--- src/rtl/video_timing_gen.sv ---
// -----------------------------------------------------------------------------
// video_modes_pkg / video_timing_gen
//
// Purpose:
//   video_modes_pkg describes a display mode: resolution, porches, sync widths,
//   sync polarities and the pixel clock it expects.
//   video_timing_gen turns one of those modes into the raster timing for the
//   display output stage. It also produces a lead "fetch" coordinate stream
//   that runs FETCH_LEAD cycles ahead of x/y/de, so an upstream pixel source
//   can issue reads early.
//
// Ports (all synchronous to clk, the mode's pixel clock):
//   clk          in   pixel clock
//   rst          in   synchronous, active-high reset (priority over en)
//   en           in   count enable; when 0 every counter and output holds
//   hsync        out  horizontal sync at the mode's polarity
//   vsync        out  vertical sync at the mode's polarity
//   de           out  active-video data enable
//   x, y         out  active pixel column/row, 0 when de=0
//   line_start   out  pulse on the first active pixel of each active line
//   frame_start  out  pulse on pixel (0,0)
//   fetch_valid  out  the position FETCH_LEAD cycles ahead is active
//   fetch_x/y    out  column/row of that lead position, 0 when not valid
//
// Every output is registered from the counter state of the previous cycle,
// so all outputs share a fixed latency of one enabled cycle.
// -----------------------------------------------------------------------------

package video_modes_pkg;

    typedef struct packed {
        logic [31:0] pclk_khz;
    } clock_config_t;

    typedef struct packed {
        clock_config_t clock_config;
        logic [15:0]   h_res;
        logic [15:0]   h_fp;
        logic [15:0]   h_sync;
        logic [15:0]   h_bp;
        logic [15:0]   v_res;
        logic [15:0]   v_fp;
        logic [15:0]   v_sync;
        logic [15:0]   v_bp;
        logic          h_sync_pol;  // level of hsync while the sync pulse is active
        logic          v_sync_pol;
    } video_mode_t;

    localparam video_mode_t VMODE_640x480p60 = '{
        clock_config: '{pclk_khz: 32'd25175},
        h_res: 16'd640, h_fp: 16'd16, h_sync: 16'd96,  h_bp: 16'd48,
        v_res: 16'd480, v_fp: 16'd10, v_sync: 16'd2,   v_bp: 16'd33,
        h_sync_pol: 1'b0, v_sync_pol: 1'b0
    };

    localparam video_mode_t VMODE_800x600p60 = '{
        clock_config: '{pclk_khz: 32'd40000},
        h_res: 16'd800, h_fp: 16'd40, h_sync: 16'd128, h_bp: 16'd88,
        v_res: 16'd600, v_fp: 16'd1,  v_sync: 16'd4,   v_bp: 16'd23,
        h_sync_pol: 1'b1, v_sync_pol: 1'b1
    };

endpackage

module video_timing_gen
    import video_modes_pkg::*;
#(
    parameter video_mode_t VIDEO_MODE = VMODE_640x480p60,
    parameter int          COORD_W    = 12,
    parameter int          FETCH_LEAD = 2
) (
    input  logic               clk,
    input  logic               rst,
    input  logic               en,
    output logic               hsync,
    output logic               vsync,
    output logic               de,
    output logic [COORD_W-1:0] x,
    output logic [COORD_W-1:0] y,
    output logic               line_start,
    output logic               frame_start,
    output logic               fetch_valid,
    output logic [COORD_W-1:0] fetch_x,
    output logic [COORD_W-1:0] fetch_y
);

    localparam int H_RES   = int'(VIDEO_MODE.h_res);
    localparam int H_FP    = int'(VIDEO_MODE.h_fp);
    localparam int H_SYNC  = int'(VIDEO_MODE.h_sync);
    localparam int H_BP    = int'(VIDEO_MODE.h_bp);
    localparam int V_RES   = int'(VIDEO_MODE.v_res);
    localparam int V_FP    = int'(VIDEO_MODE.v_fp);
    localparam int V_SYNC  = int'(VIDEO_MODE.v_sync);
    localparam int V_BP    = int'(VIDEO_MODE.v_bp);
    localparam int H_TOTAL = H_RES + H_FP + H_SYNC + H_BP;
    localparam int V_TOTAL = V_RES + V_FP + V_SYNC + V_BP;

    // Comparisons are done one bit wider than the counters so that window
    // ends equal to 2^COORD_W (zero back porch at full range) stay exact.
    localparam int CW1 = COORD_W + 1;

    localparam logic [COORD_W:0]   H_RES_W      = CW1'(H_RES);
    localparam logic [COORD_W:0]   H_SYNC_BEG_W = CW1'(H_RES + H_FP);
    localparam logic [COORD_W:0]   H_SYNC_END_W = CW1'(H_RES + H_FP + H_SYNC);
    localparam logic [COORD_W:0]   H_TOTAL_W    = CW1'(H_TOTAL);
    localparam logic [COORD_W:0]   V_RES_W      = CW1'(V_RES);
    localparam logic [COORD_W:0]   V_SYNC_BEG_W = CW1'(V_RES + V_FP);
    localparam logic [COORD_W:0]   V_SYNC_END_W = CW1'(V_RES + V_FP + V_SYNC);
    localparam logic [COORD_W:0]   LEAD_W       = CW1'(FETCH_LEAD);
    localparam logic [COORD_W-1:0] H_LAST       = COORD_W'(H_TOTAL - 1);
    localparam logic [COORD_W-1:0] V_LAST       = COORD_W'(V_TOTAL - 1);
    localparam logic               HPOL         = VIDEO_MODE.h_sync_pol;
    localparam logic               VPOL         = VIDEO_MODE.v_sync_pol;

    // Elaboration-time guards on the parameter set.
    if (H_TOTAL > (1 << COORD_W)) begin : g_bad_h_total
        $error("video_timing_gen: H_TOTAL does not fit in COORD_W bits");
    end
    if (V_TOTAL > (1 << COORD_W)) begin : g_bad_v_total
        $error("video_timing_gen: V_TOTAL does not fit in COORD_W bits");
    end
    if ((FETCH_LEAD < 0) || (FETCH_LEAD >= H_RES)) begin : g_bad_lead
        $error("video_timing_gen: FETCH_LEAD must lie in 0..h_res-1");
    end

    logic [COORD_W-1:0] r_h_cnt;
    logic [COORD_W-1:0] r_v_cnt;

    logic               r_hsync;
    logic               r_vsync;
    logic               r_de;
    logic [COORD_W-1:0] r_x;
    logic [COORD_W-1:0] r_y;
    logic               r_line_start;
    logic               r_frame_start;
    logic               r_fetch_valid;
    logic [COORD_W-1:0] r_fetch_x;
    logic [COORD_W-1:0] r_fetch_y;

    logic [COORD_W:0]   w_h;
    logic [COORD_W:0]   w_v;
    logic               w_h_last;
    logic [COORD_W-1:0] w_v_next;
    logic               w_de;
    logic               w_hs_act;
    logic               w_vs_act;
    logic [COORD_W:0]   w_lead_sum;
    logic               w_lead_wrap;
    logic [COORD_W-1:0] w_fetch_h;
    logic [COORD_W-1:0] w_fetch_v;
    logic               w_fetch_act;

    assign w_h      = {1'b0, r_h_cnt};
    assign w_v      = {1'b0, r_v_cnt};
    assign w_h_last = (r_h_cnt == H_LAST);
    // Row that follows the current one, wrapping at the bottom of the frame.
    assign w_v_next = (r_v_cnt == V_LAST) ? '0 : r_v_cnt + COORD_W'(1);

    assign w_de     = (w_h < H_RES_W) && (w_v < V_RES_W);
    assign w_hs_act = (w_h >= H_SYNC_BEG_W) && (w_h < H_SYNC_END_W);
    // vsync is decided on v_cnt alone, so its edges line up with h_cnt=0.
    assign w_vs_act = (w_v >= V_SYNC_BEG_W) && (w_v < V_SYNC_END_W);

    // Lead point: FETCH_LEAD < h_res <= H_TOTAL, so at most one wrap into
    // the next row is possible and a single compare/subtract resolves it.
    assign w_lead_sum  = w_h + LEAD_W;
    assign w_lead_wrap = (w_lead_sum >= H_TOTAL_W);
    assign w_fetch_h   = w_lead_wrap ? COORD_W'(w_lead_sum - H_TOTAL_W)
                                     : w_lead_sum[COORD_W-1:0];
    assign w_fetch_v   = w_lead_wrap ? w_v_next : r_v_cnt;
    assign w_fetch_act = ({1'b0, w_fetch_h} < H_RES_W) && ({1'b0, w_fetch_v} < V_RES_W);

    always_ff @(posedge clk) begin
        if (rst) begin
            r_h_cnt       <= '0;
            r_v_cnt       <= '0;
            r_hsync       <= ~HPOL;
            r_vsync       <= ~VPOL;
            r_de          <= 1'b0;
            r_x           <= '0;
            r_y           <= '0;
            r_line_start  <= 1'b0;
            r_frame_start <= 1'b0;
            r_fetch_valid <= 1'b0;
            r_fetch_x     <= '0;
            r_fetch_y     <= '0;
        end else if (en) begin
            r_h_cnt <= w_h_last ? '0 : r_h_cnt + COORD_W'(1);
            if (w_h_last) begin
                r_v_cnt <= w_v_next;
            end

            r_hsync       <= w_hs_act ? HPOL : ~HPOL;
            r_vsync       <= w_vs_act ? VPOL : ~VPOL;
            r_de          <= w_de;
            r_x           <= w_de ? r_h_cnt : '0;
            r_y           <= w_de ? r_v_cnt : '0;
            r_line_start  <= w_de && (r_h_cnt == '0);
            r_frame_start <= (r_h_cnt == '0) && (r_v_cnt == '0);
            r_fetch_valid <= w_fetch_act;
            r_fetch_x     <= w_fetch_act ? w_fetch_h : '0;
            r_fetch_y     <= w_fetch_act ? w_fetch_v : '0;
        end
    end

    assign hsync       = r_hsync;
    assign vsync       = r_vsync;
    assign de          = r_de;
    assign x           = r_x;
    assign y           = r_y;
    assign line_start  = r_line_start;
    assign frame_start = r_frame_start;
    assign fetch_valid = r_fetch_valid;
    assign fetch_x     = r_fetch_x;
    assign fetch_y     = r_fetch_y;

endmodule

--- config.mk ---
export PLATFORM = asap7
export DESIGN_NAME = video_timing_gen
export DESIGN_NICKNAME = d
export VERILOG_FILES = /design/src/rtl/video_timing_gen.sv
export SDC_FILE = /design/constraint.sdc
export NUM_CORES = 1
export LEC_CHECK = 0
export ABC_AREA = 1
export BUFFER_PORTS_ARGS = -buffer_cell BUFx4_ASAP7_75t_R
export CAP_MARGIN = 20
export CELL_PAD_IN_SITES_DETAIL_PLACEMENT = 0
export CELL_PAD_IN_SITES_GLOBAL_PLACEMENT = 1
export CORE_MARGIN = 0.5
export CORE_UTILIZATION = 45
export CORNER = TC
export DETAILED_ROUTE_END_ITERATION = 8
export PLACE_DENSITY_LB_ADDON = 0.1
export SYNTH_ARGS = -nofsm -noshare
export SYNTH_HDL_FRONTEND = slang
export SYNTH_SLANG_ARGS = --single-unit
export TNS_END_PERCENT = 20
--- constraint.sdc ---
# times in ps, capacitances in fF
create_clock -name clk -period 460 [get_ports clk]
set_input_delay 69 -clock clk [delete_from_list [all_inputs] [get_ports clk]]
set_output_delay 69 -clock clk [all_outputs]
set_load 3 [all_outputs]
==> metrics.cfg, run 1 <==
[clocking]
postCtsHoldBufs=0
clock-sinks=68
numCtsBuffers=9
clk_latency_ps=63
cts-htree-levels=3
cts-root-buf=BUFx4
path_clk_slew_ps=23
clockBufferDepth=2
cts_tree=built

[logic_synthesis]
ys_ff_latch=68
synth.cell_area_um2=58.10
syn_inst=476
yosysSeqAreaShare_pct=34.13
yosysUniqueCellTypes=30
yosysWarnings=1
syn_avg_cell_area_um2=0.1221

[final_layout]
insertedDiodeCount=0
drive_gt1_share_pct=26.65
area_growth_pct=14.45
multiInputGateArea_um2=31.99
final_cells=611
nFillCells=683
seq_area_um2=19.84
nets=527

[worst_setup_path]
path_depth=15
critical_path.max_stage_delay_ps=70
arrival_ps=488
crit_path_top_delay_cell=DFFHQNx1
crit_type=flip-flop to flip-flop
critPathBufInv=2
cp-end-kind=flip-flop
critPathLaunchType=flip-flop
crit_chain=NOR2x2 -> NAND2x1 -> NOR2x2 -> XOR2x2 -> INVx2 -> NAND2x1 -> AOI21x1 -> NAND2x1 -> OAI21x1 -> NAND2x1 -> NOR2x1 -> NOR2x1 -> BUFx6f -> NAND3x1 -> AOI21x1
ff2ff_path_depth=15
cpMostUsedCell=NAND2x1
critical_path.top_delay_family=simple AND/OR/NAND/NOR gates
required_ps=508
critPathMaxFanout=20

[detailed_routing]
num_vias=3887
drt_wl_total_mm=1.079
drtAntennaViolNets=0
drtPass1Iterations=3
via_per_inst=6.362
drc=0
wire_per_inst_um=1.766
drtIter0Drc=58

[power_and_ir_drop]
p_leak_uw=0.06624
pwr-share-seq_pct=50.3
combPwrFrac_pct=7.4
internal-power_uw=270.5
switching_share_pct=23.39
finalPower_uw=353.2
cellPowerDensity_mw_per_mm2=5312
p_sw_uw=82.61
clockPowerShare_pct=42.3
ir_drop_v=0.003158

[floorplan]
io_pins=57
die-area_um2=152.8
core_um2=124.9
fp.dieH_um=12.36
row_count=41
start_util_pct=46.50
die_w_um=12.36

[place]
place.gp.congestion=0.5471
dp.final_hpwl_um=800.8
port_buffers=46
dp_cells=592

[sta]
timing.fmax_ghz=2.272
slew_headroom_pct=58.10
fin_crit_ps=440.2
setup_viol=0
hold_violations=0
hold_slack_ps=59.28
final_max_slew_viol_count=0
finalClockSkew_ps=3.755
fin_crit_sh_pct=95.69
worstMarginPinSlew_ps=134.1

[run]
cap_violations=0

[global_route]
grt_start_max_net_pins=40
grt.total_usage_pct=9.241
grt_pass1_vias=3555
overflow=0
grt_pass1_wl_mm=1.743

[hold_path]
hold_depth=1
hp-class=flip-flop to flip-flop

[run_status]
outcome=finished, final reports clean

final cells by class:
type                    instances  share of cell area [%]
well taps                      82                   3.596
flip-flops and latches         68                   29.84
multi-input cells             291                   48.10
repair buffers                 59                   8.945
tie cells                      10                  0.6578
clock buffers                  15                   3.113
inverters                      85                   5.635
clock inverters                 1                  0.1096
logic make-up (layout without fill, tap and decap cells):
group | after synthesis | count (layout) | synth area share (%)
AND/OR/NAND/NOR | 171 | 171 | 30.16
other | 1 | 10 | 0.07528
flip-flops | 68 | 68 | 34.13
buffers and inverters | 116 | 160 | 10.84
AO/OA/AOI/OAI | 104 | 104 | 20.38
XOR/XNOR | 16 | 16 | 4.417
through the flow:
stage          setup TNS [ps]  utilization [%]  area, um2  setup slack [ps]
4_1_cts                     0            52.95      66.15             5.545
5_1_grt               -0.5083            53.23      66.50           -0.5083
3_3_place_gp                0            51.23      64.01             11.86
6_report                    0            53.23      66.50             19.83
2_1_floorplan               0                -      58.50             43.69
3_5_place_dp                0            51.23      64.01             8.801
synth_stat cells:
master | count | share of area, %
INVx1 | 84 | 6.3
DFFHQNx1 | 68 | 34
NAND2x1 | 43 | 6.5
NOR2x1 | 32 | 4.8
AOI21x1 | 30 | 6.0
AND2x2 | 29 | 4.4
BUFx2 | 26 | 3.3
AO21x1 | 24 | 3.6
NAND3x1 | 22 | 6.1
AO22x1 | 18 | 4.1
AND3x1 | 17 | 2.6
XOR2x2 | 16 | 4.4
OAI21x1 | 13 | 2.6
OA211x2 | 8 | 1.6
NOR3x1 | 5 | 1.4
OR3x1 | 5 | 0.75
OR5x1 | 5 | 1.0
NOR2x2 | 4 | 1.0
OA21x2 | 4 | 0.70
AND4x1 | 3 | 0.53
AND5x1 | 3 | 0.60
BUFx6f | 3 | 0.75
OAI22x1 | 3 | 0.75
AO32x1 | 2 | 0.40
AOI211x1 | 2 | 0.60
BUFx5 | 2 | 0.40
OR4x1 | 2 | 0.35
INVx2 | 1 | 0.10
NAND2x2 | 1 | 0.25
TIELOx1 | 1 | 0.075
metal layers:
layer  vias to the layer above  GRT usage (%)  routed length (um)
M7                           -              0                   0
M6                           0              0                   0
M5                           0          3.367                  28
M4                          26          2.661                  78
M3                         163          15.70                 458
M2                        2076          24.12                 514
M1                        1622              -                   -
worst reg2reg max path, stage delays in order, from the launching register on:
cell and delay, ps:
DFFHQNx1 70, NOR2x2 28, NAND2x1 30, NOR2x2 25, XOR2x2 44, INVx2 11, NAND2x1 14, AOI21x1 35
NAND2x1 29, OAI21x1 20, NAND2x1 21, NOR2x1 15, NOR2x1 14, BUFx6f 35, NAND3x1 20, AOI21x1 14
power groups by stage:
stage / sequential, uW / combinational (uW) / clock [uW]
4_1_cts: 178 / 26.5 / 151
6_report: 178 / 26.2 / 149
2_1_floorplan: 185 / 23.4 / 0
5_1_grt: 178 / 27.8 / 157
3_3_place_gp: 185 / 26.5 / 0
3_5_place_dp: 185 / 26.4 / 0
placed cells by master, fill, tap and decap left out, types with 5 or more instances in the layout:
cell type / netlist / routed
AND2x2: 29 / 29
DFFHQNx1: 68 / 67
XOR2x2: 16 / 16
AO22x1: 18 / 18
NOR2x1: 32 / 31
TIELOx1: 1 / 10
NAND3x1: 22 / 22
OR5x1: 5 / 5
NOR3x1: 5 / 5
INVx1: 84 / 83
NAND2x1: 43 / 43
NOR2x2: 4 / 5
OAI21x1: 13 / 13
AO21x1: 24 / 24
BUFx3: 0 / 11
AOI21x1: 30 / 30
BUFx4: 0 / 55
AND3x1: 17 / 17
OR3x1: 5 / 5
OA211x2: 8 / 8
flip-flops by register name, summed over array words and instances, names as in the netlist:
register     cells
fetch_valid      1
r_h_cnt         12
y                9
fetch_y          9
frame_start      1
de               1
vsync            1
x               10
fetch_x         10
line_start       1
r_v_cnt         12
hsync            1
path summary, 6_finish.rpt:
kind              startpoint    endpoint  slack (ps)
setup reg to reg  r_h_cnt[4]  fetch_x[6]          20
setup / recovery  r_h_cnt[4]  fetch_x[6]          20
hold reg to reg   r_v_cnt[7]  r_v_cnt[7]          59
hold / removal    r_v_cnt[7]  r_v_cnt[7]          59
timing repair:
item	4_1_cts	5_1_grt
setup buffers	0	3
endpoints found under the setup margin	0	20
gates resized for setup	0	3
Power figures use the tool's default switching activity.
==> inputs of run 2 (changes only) <==
--- a/config.mk
+++ b/config.mk
@@ -6,13 +6,14 @@
 export NUM_CORES = 1
 export LEC_CHECK = 0
 export ABC_AREA = 1
-export BUFFER_PORTS_ARGS = -buffer_cell BUFx4_ASAP7_75t_R
+export BUFFER_PORTS_ARGS = -buffer_cell BUFx2_ASAP7_75t_R
 export CAP_MARGIN = 20
-export CELL_PAD_IN_SITES_DETAIL_PLACEMENT = 0
-export CELL_PAD_IN_SITES_GLOBAL_PLACEMENT = 1
+export CELL_PAD_IN_SITES_DETAIL_PLACEMENT = 1
+export CELL_PAD_IN_SITES_GLOBAL_PLACEMENT = 2
 export CORE_MARGIN = 0.5
-export CORE_UTILIZATION = 45
+export CORE_UTILIZATION = 37
 export CORNER = TC
+export CTS_CLUSTER_DIAMETER = 20
 export DETAILED_ROUTE_END_ITERATION = 8
 export PLACE_DENSITY_LB_ADDON = 0.1
 export SYNTH_ARGS = -nofsm -noshare
==> metrics.cfg, run 2 (synthesis gave the netlist of run 1 again) <==
[global_route]
grt_pass1_wl_mm=1.908  ; +9.5%
grt.total_usage_pct=8.513  ; -0.73 points
overflow=0  ; unchanged
grt_start_max_net_pins=40  ; unchanged
grt_pass1_vias=3706  ; +4.2%

[power_and_ir_drop]
ir_drop_v=0.001110  ; -65%
cellPowerDensity_mw_per_mm2=5014  ; -5.6%
p_leak_uw=0.06180  ; -6.7%

[clocking]
path_clk_slew_ps=22  ; about the same
clockBufferDepth=2  ; unchanged
clock-sinks=68  ; unchanged
cts-htree-levels=3  ; unchanged
cts_tree=built
cts-root-buf=BUFx4
numCtsBuffers=9  ; unchanged
clk_latency_ps=63  ; about the same

[final_layout]
reg.largest.list=r_h_cnt (12), r_v_cnt (12)
area_growth_pct=12.30
drive_gt1_share_pct=27.12  ; +0.46 points
layout_common_cells=83 x INVx1, 66 x DFFHQNx1, 49 x BUFx2
final_cell_area_um2=65.25  ; -1.9%
layout_commonest_cell=INVx1
insertedDiodeCount=0  ; unchanged
nets=529  ; +0.38%

[worst_setup_path]
required_ps=508  ; about the same
crit_start=r_h_cnt[1]
r2r_setup_slack_ps=24  ; +4 ps
crit_chain=NOR2x2 -> NAND2x2 -> NOR2x2 -> XOR2x2 -> NOR2x2 -> OAI21x1 -> NAND2x1 -> OAI21x1 -> NAND2x1 -> NOR2x1 -> NOR2x1 -> BUFx6f -> NAND3x1 -> AOI21x1
critical_path.max_stage_delay_ps=75  ; +5 ps
crit_path_top_delay_cell=DFFHQNx2
r2r_start=r_h_cnt[1]
crit_type=flip-flop to flip-flop
ff2ff_path_depth=14  ; -1
critPathMaxFanout=20  ; unchanged
cp-end-kind=flip-flop
critPathLaunchType=flip-flop
cpMostUsedCell=NOR2x2
arrival_ps=484  ; -4 ps
r2r-end=fetch_x[9]

[sta]
rsz0062_at_grt=false
final_max_slew_viol_count=0  ; unchanged
fin_crit_ps=435.8  ; -4.386 ps
fin_crit_sh_pct=94.74  ; -0.95 points
finalClockSkew_ps=3.975  ; +0.2196 ps
timing.setup.tns_ps=0  ; unchanged
timing.fmax_ghz=2.295  ; +1.0%
setup_viol=0  ; unchanged
worstMarginPinSlew_ps=142.0  ; +7.905 ps
slew_headroom_pct=55.63  ; -2.5 points
hold_violations=0  ; unchanged

[place]
port_buffers=46  ; unchanged
dpl_cell_area_um2=63.22  ; -1.2%
place.gp.congestion=0.5378  ; -1.7%
dp.final_hpwl_um=895.1  ; +12%

[floorplan]
core_um2=154.9  ; +24%
fp.dieH_um=13.53  ; +9.5%
row_count=46  ; +12%
io_pins=57  ; unchanged
die-area_um2=183.1  ; +20%
die_w_um=13.53  ; +9.5%
start_util_pct=37.50  ; -9.0 points

[detailed_routing]
drtAntennaViolNets=0  ; unchanged
wire_per_inst_um=1.934  ; +9.5%
drtIter0Drc=60  ; +3.4%
drc=0  ; unchanged
drt_wl_total_mm=1.205  ; +12%
via_per_inst=6.372  ; +0.17%
num_vias=3970  ; +2.1%
drtPass1Iterations=3  ; unchanged

[hold_path]
hold_depth=2  ; +1
hold_start=rst
hp-class=input pin to flip-flop
hold_path_end=fetch_y[6]

[run_status]
outcome=finished, final reports clean

[run]
cap_violations=0  ; unchanged

-- run 2: through the flow --
step	worst slack, ps	hold slack, ps	util [%]	instances	total power [uW]
floorplan	43.69	55.41	-	485	208.2
global route	0.3927	39.47	42.11	623	337.3
finish	24.22	40.65	42.11	623	327.1
CTS	2.302	39.42	41.90	621	331.1
detailed placement	3.083	57.68	40.81	605	211.0
global placement	5.757	57.76	40.81	605	210.8
-- run 2: how the worst max path moves through the flow --
stage / end / slack [ps]
6_report: fetch_x[9] / 24
5_1_grt: fetch_x[9] / 0.4
4_1_cts: fetch_x[4] / 2
3_5_place_dp: fetch_x[8] / 3
3_3_place_gp: fetch_x[9] / 6
2_1_floorplan: fetch_x[0] / 44
-- run 2: timing repair --
item | 4_1_cts | 5_1_grt
setup buffers | 0 | 2
hold buffers | 0 | 0
resized for setup | 0 | 4
setup endpoints to repair | 0 | 20
-- run 2: final cells by class --
cell class,count,area [um2]
Clock buffer,16,1.691
Fill cell,1016,89.68
Inverter,85,3.747
Multi-Input combinational cell,291,31.99
Sequential cell,68,19.86
Tap cell,92,2.683
Tie cell,10,0.4374
Timing Repair Buffer,61,4.841
-- run 2: worst max-delay path: cells and delay by family, from the launching register on --
kind	cells	cell delay, ps
flip-flops	1	75
XOR/XNOR	1	38
AO/OA/AOI/OAI	3	77
buffers and inverters	1	34
AND/OR/NAND/NOR	9	189
-- run 2: layer usage --
layer	GRT usage (%)	routed length, um	up-vias
M2	21.69	579	2176
M1	-	-	1626
M3	15.08	535	141
M5	2.812	25	0
M6	0	0	0
M7	0	0	-
M4	2.122	65	27
-- run 2: power by group --
part           internal [uW]  switching [uW]  total, uW
sequential               176            1.48        178
combinational           7.72            17.7       25.5
clock                   62.3            61.4        124
total                    246            80.6        327
==> inputs of run 3 (changes only) <==
--- a/config.mk
+++ b/config.mk
@@ -6,15 +6,17 @@
 export NUM_CORES = 1
 export LEC_CHECK = 0
 export ABC_AREA = 1
+export ABC_CLOCK_PERIOD_IN_PS = 460
 export BUFFER_PORTS_ARGS = -buffer_cell BUFx2_ASAP7_75t_R
 export CAP_MARGIN = 20
 export CELL_PAD_IN_SITES_DETAIL_PLACEMENT = 1
 export CELL_PAD_IN_SITES_GLOBAL_PLACEMENT = 2
-export CORE_MARGIN = 0.5
+export CORE_MARGIN = 1
 export CORE_UTILIZATION = 37
 export CORNER = TC
 export CTS_CLUSTER_DIAMETER = 20
 export DETAILED_ROUTE_END_ITERATION = 8
+export GPL_TIMING_DRIVEN = 0
 export PLACE_DENSITY_LB_ADDON = 0.1
 export SYNTH_ARGS = -nofsm -noshare
 export SYNTH_HDL_FRONTEND = slang
==> metrics.cfg, run 3 (synthesis gave the netlist of run 1 again) <==
[final_layout]
drive_gt1_share_pct=29.14  ; +2.0 points
layout_common_cells=84 x INVx1, 74 x BUFx2, 67 x DFFHQNx1
insertedDiodeCount=0  ; unchanged
nets=547  ; +3.4%
area_growth_pct=14.63
reg.largest.list=r_h_cnt (12), r_v_cnt (12)
layout_commonest_cell=INVx1
nFillCells=1034  ; +1.8%

[global_route]
overflow=0  ; unchanged
grt.total_usage_pct=7.347  ; -1.2 points
grt_pass1_vias=3860  ; +4.2%
grt_pass1_wl_mm=1.951  ; +2.3%
grt_start_max_net_pins=11  ; -73%

[place]
dp.final_hpwl_um=965.1  ; +7.8%
place.gp.congestion=0.5362  ; -0.30%
port_buffers=45  ; -2.2%

[sta]
setup_viol=0  ; unchanged
slew_headroom_pct=74.00  ; +18 points
timing.fmax_ghz=2.293  ; about the same
fin_crit_sh_pct=94.81  ; about the same
rsz0062_at_grt=false
fin_crit_ps=436.1  ; +0.3296 ps
timing.setup.tns_ps=0  ; unchanged
hold_violations=0  ; unchanged
worstMarginPinSlew_ps=83.21  ; -58.78 ps
final_max_slew_viol_count=0  ; unchanged
finalClockSkew_ps=3.375  ; -0.5997 ps

[detailed_routing]
drt_wl_total_mm=1.210  ; +0.41%
drtAntennaViolNets=0  ; unchanged
m2_length_um=569  ; -1.7%
drc=0  ; unchanged
drtPass1Iterations=3  ; unchanged
drtIter0Drc=52  ; -13%
wire_per_inst_um=1.888  ; -2.4%
via_per_inst=6.159  ; -3.3%
wl_m3_um=543  ; +1.5%
num_vias=3948  ; -0.55%
m4_wirelength_um=65  ; unchanged
highest_layer=M5

[worst_setup_path]
crit_chain=NOR2x1 -> NAND2x2 -> NOR2x2 -> XOR2x2 -> INVx2 -> NAND2x1 -> AOI21x1 -> BUFx6f -> NAND2x1 -> OAI21x1 -> NAND2x1 -> NOR2x1 -> NOR2x1 -> BUFx6f -> NAND3x1 -> AOI21x1
critical_path.max_stage_delay_ps=69  ; -6 ps
critPathMaxFanout=10  ; -50%
ff2ff_path_depth=16  ; +2
arrival_ps=485  ; about the same
critPathLaunchType=flip-flop
r2r_start=r_h_cnt[4]
r2r_setup_slack_ps=24  ; about the same
required_ps=509  ; about the same
crit_type=flip-flop to flip-flop
r2r-end=fetch_y[3]
crit_path_top_delay_cell=DFFHQNx1
cp-end-kind=flip-flop

[hold_path]
hold_start=rst
hold_depth=2  ; unchanged
hp-class=input pin to flip-flop
hold_path_end=fetch_valid

[floorplan]
start_util_pct=37.50  ; unchanged
die_w_um=14.53  ; +7.4%
io_pins=57  ; unchanged
die-area_um2=211.2  ; +15%
fp.dieH_um=14.53  ; +7.4%
row_count=46  ; unchanged
core_um2=154.9  ; unchanged

[clocking]
path_clk_slew_ps=21  ; about the same
cts-root-buf=BUFx4
numCtsBuffers=9  ; unchanged
clockBufferDepth=2  ; unchanged
cts-htree-levels=3  ; unchanged
clock-sinks=68  ; unchanged
postCtsHoldBufs=0  ; unchanged
clk_latency_ps=62  ; about the same
cts_tree=built

[power_and_ir_drop]
cellPowerDensity_mw_per_mm2=4934  ; -1.6%
p_leak_uw=0.06364  ; +3.0%
ir_drop_v=0.001223  ; +10%
finalPower_uw=328.6  ; +0.45%

[run]
cap_violations=0  ; unchanged

[run_status]
outcome=finished, final reports clean

## run 3: cell count changes in the layout (fill, tap and decap cells not counted), sizes merged
| cell | change |
|---|---|
| BUF | +18 |
## run 3: cell type report
class | instances | area (um2) | share of cell area (%)
Buffer | 31 | 2.566 | 3.853
Clock buffer | 16 | 1.691 | 2.539
Inverter | 85 | 3.732 | 5.604
Multi-Input combinational cell | 291 | 31.99 | 48.03
Sequential cell | 68 | 19.84 | 29.79
Tap cell | 92 | 2.683 | 4.028
Tie cell | 10 | 0.4374 | 0.6567
Timing Repair Buffer | 48 | 3.660 | 5.495
## run 3: repair_timing
| action | CTS | global route |
|---|---|---|
| setup buffers | 0 | 3 |
| resized for setup | 0 | 2 |
| endpoints found under the setup margin | 0 | 20 |
## run 3: worst max path at each step
stage	startpoint	depth (start not counted)	slack (ps)	to
after floorplan	r_h_cnt[4]	15	44	fetch_x[0]
after global placement	r_h_cnt[4]	15	3	fetch_y[3]
after detailed placement	r_h_cnt[4]	15	4	fetch_y[3]
after CTS	r_h_cnt[4]	15	4	fetch_y[3]
after global routing	r_h_cnt[4]	16	0.4	fetch_y[3]
final	r_h_cnt[4]	16	24	fetch_y[3]
## run 3: critical path, delay by kind of cell, from the launching register on
kind | cells | cell delay, ps
and+or+nand+nor | 9 | 187
DFF | 1 | 69
buffers and inverters | 3 | 67
AOI/OAI and AO/OA | 3 | 49
xor gates and xnor gates | 1 | 44
## run 3: through the flow
stage	util, %	hold WS, ps	setup slack (ps)	instances	instance area, um2
2_1_floorplan	-	55.41	43.69	485	58.50
3_3_place_gp	41.61	57.26	3.475	622	64.46
3_5_place_dp	41.61	57.82	4.500	622	64.46
4_1_cts	42.70	33.06	4.168	638	66.15
5_1_grt	42.99	31.89	0.3526	641	66.60
6_report	42.99	35.30	23.89	641	66.60
## run 3: where the power goes
part           leakage, uW  switching (uW)  internal (uW)
Clock              0.00200            60.0           62.3
Sequential          0.0150            1.14            176
Combinational       0.0467            18.8           9.83
## run 3: per-layer routing
layer	vias up	GRT usage (%)
M1	1662	-
M2	2118	17.62
M3	139	13.65
M4	29	2.047
M5	0	2.545
M6	0	0
M7	-	0
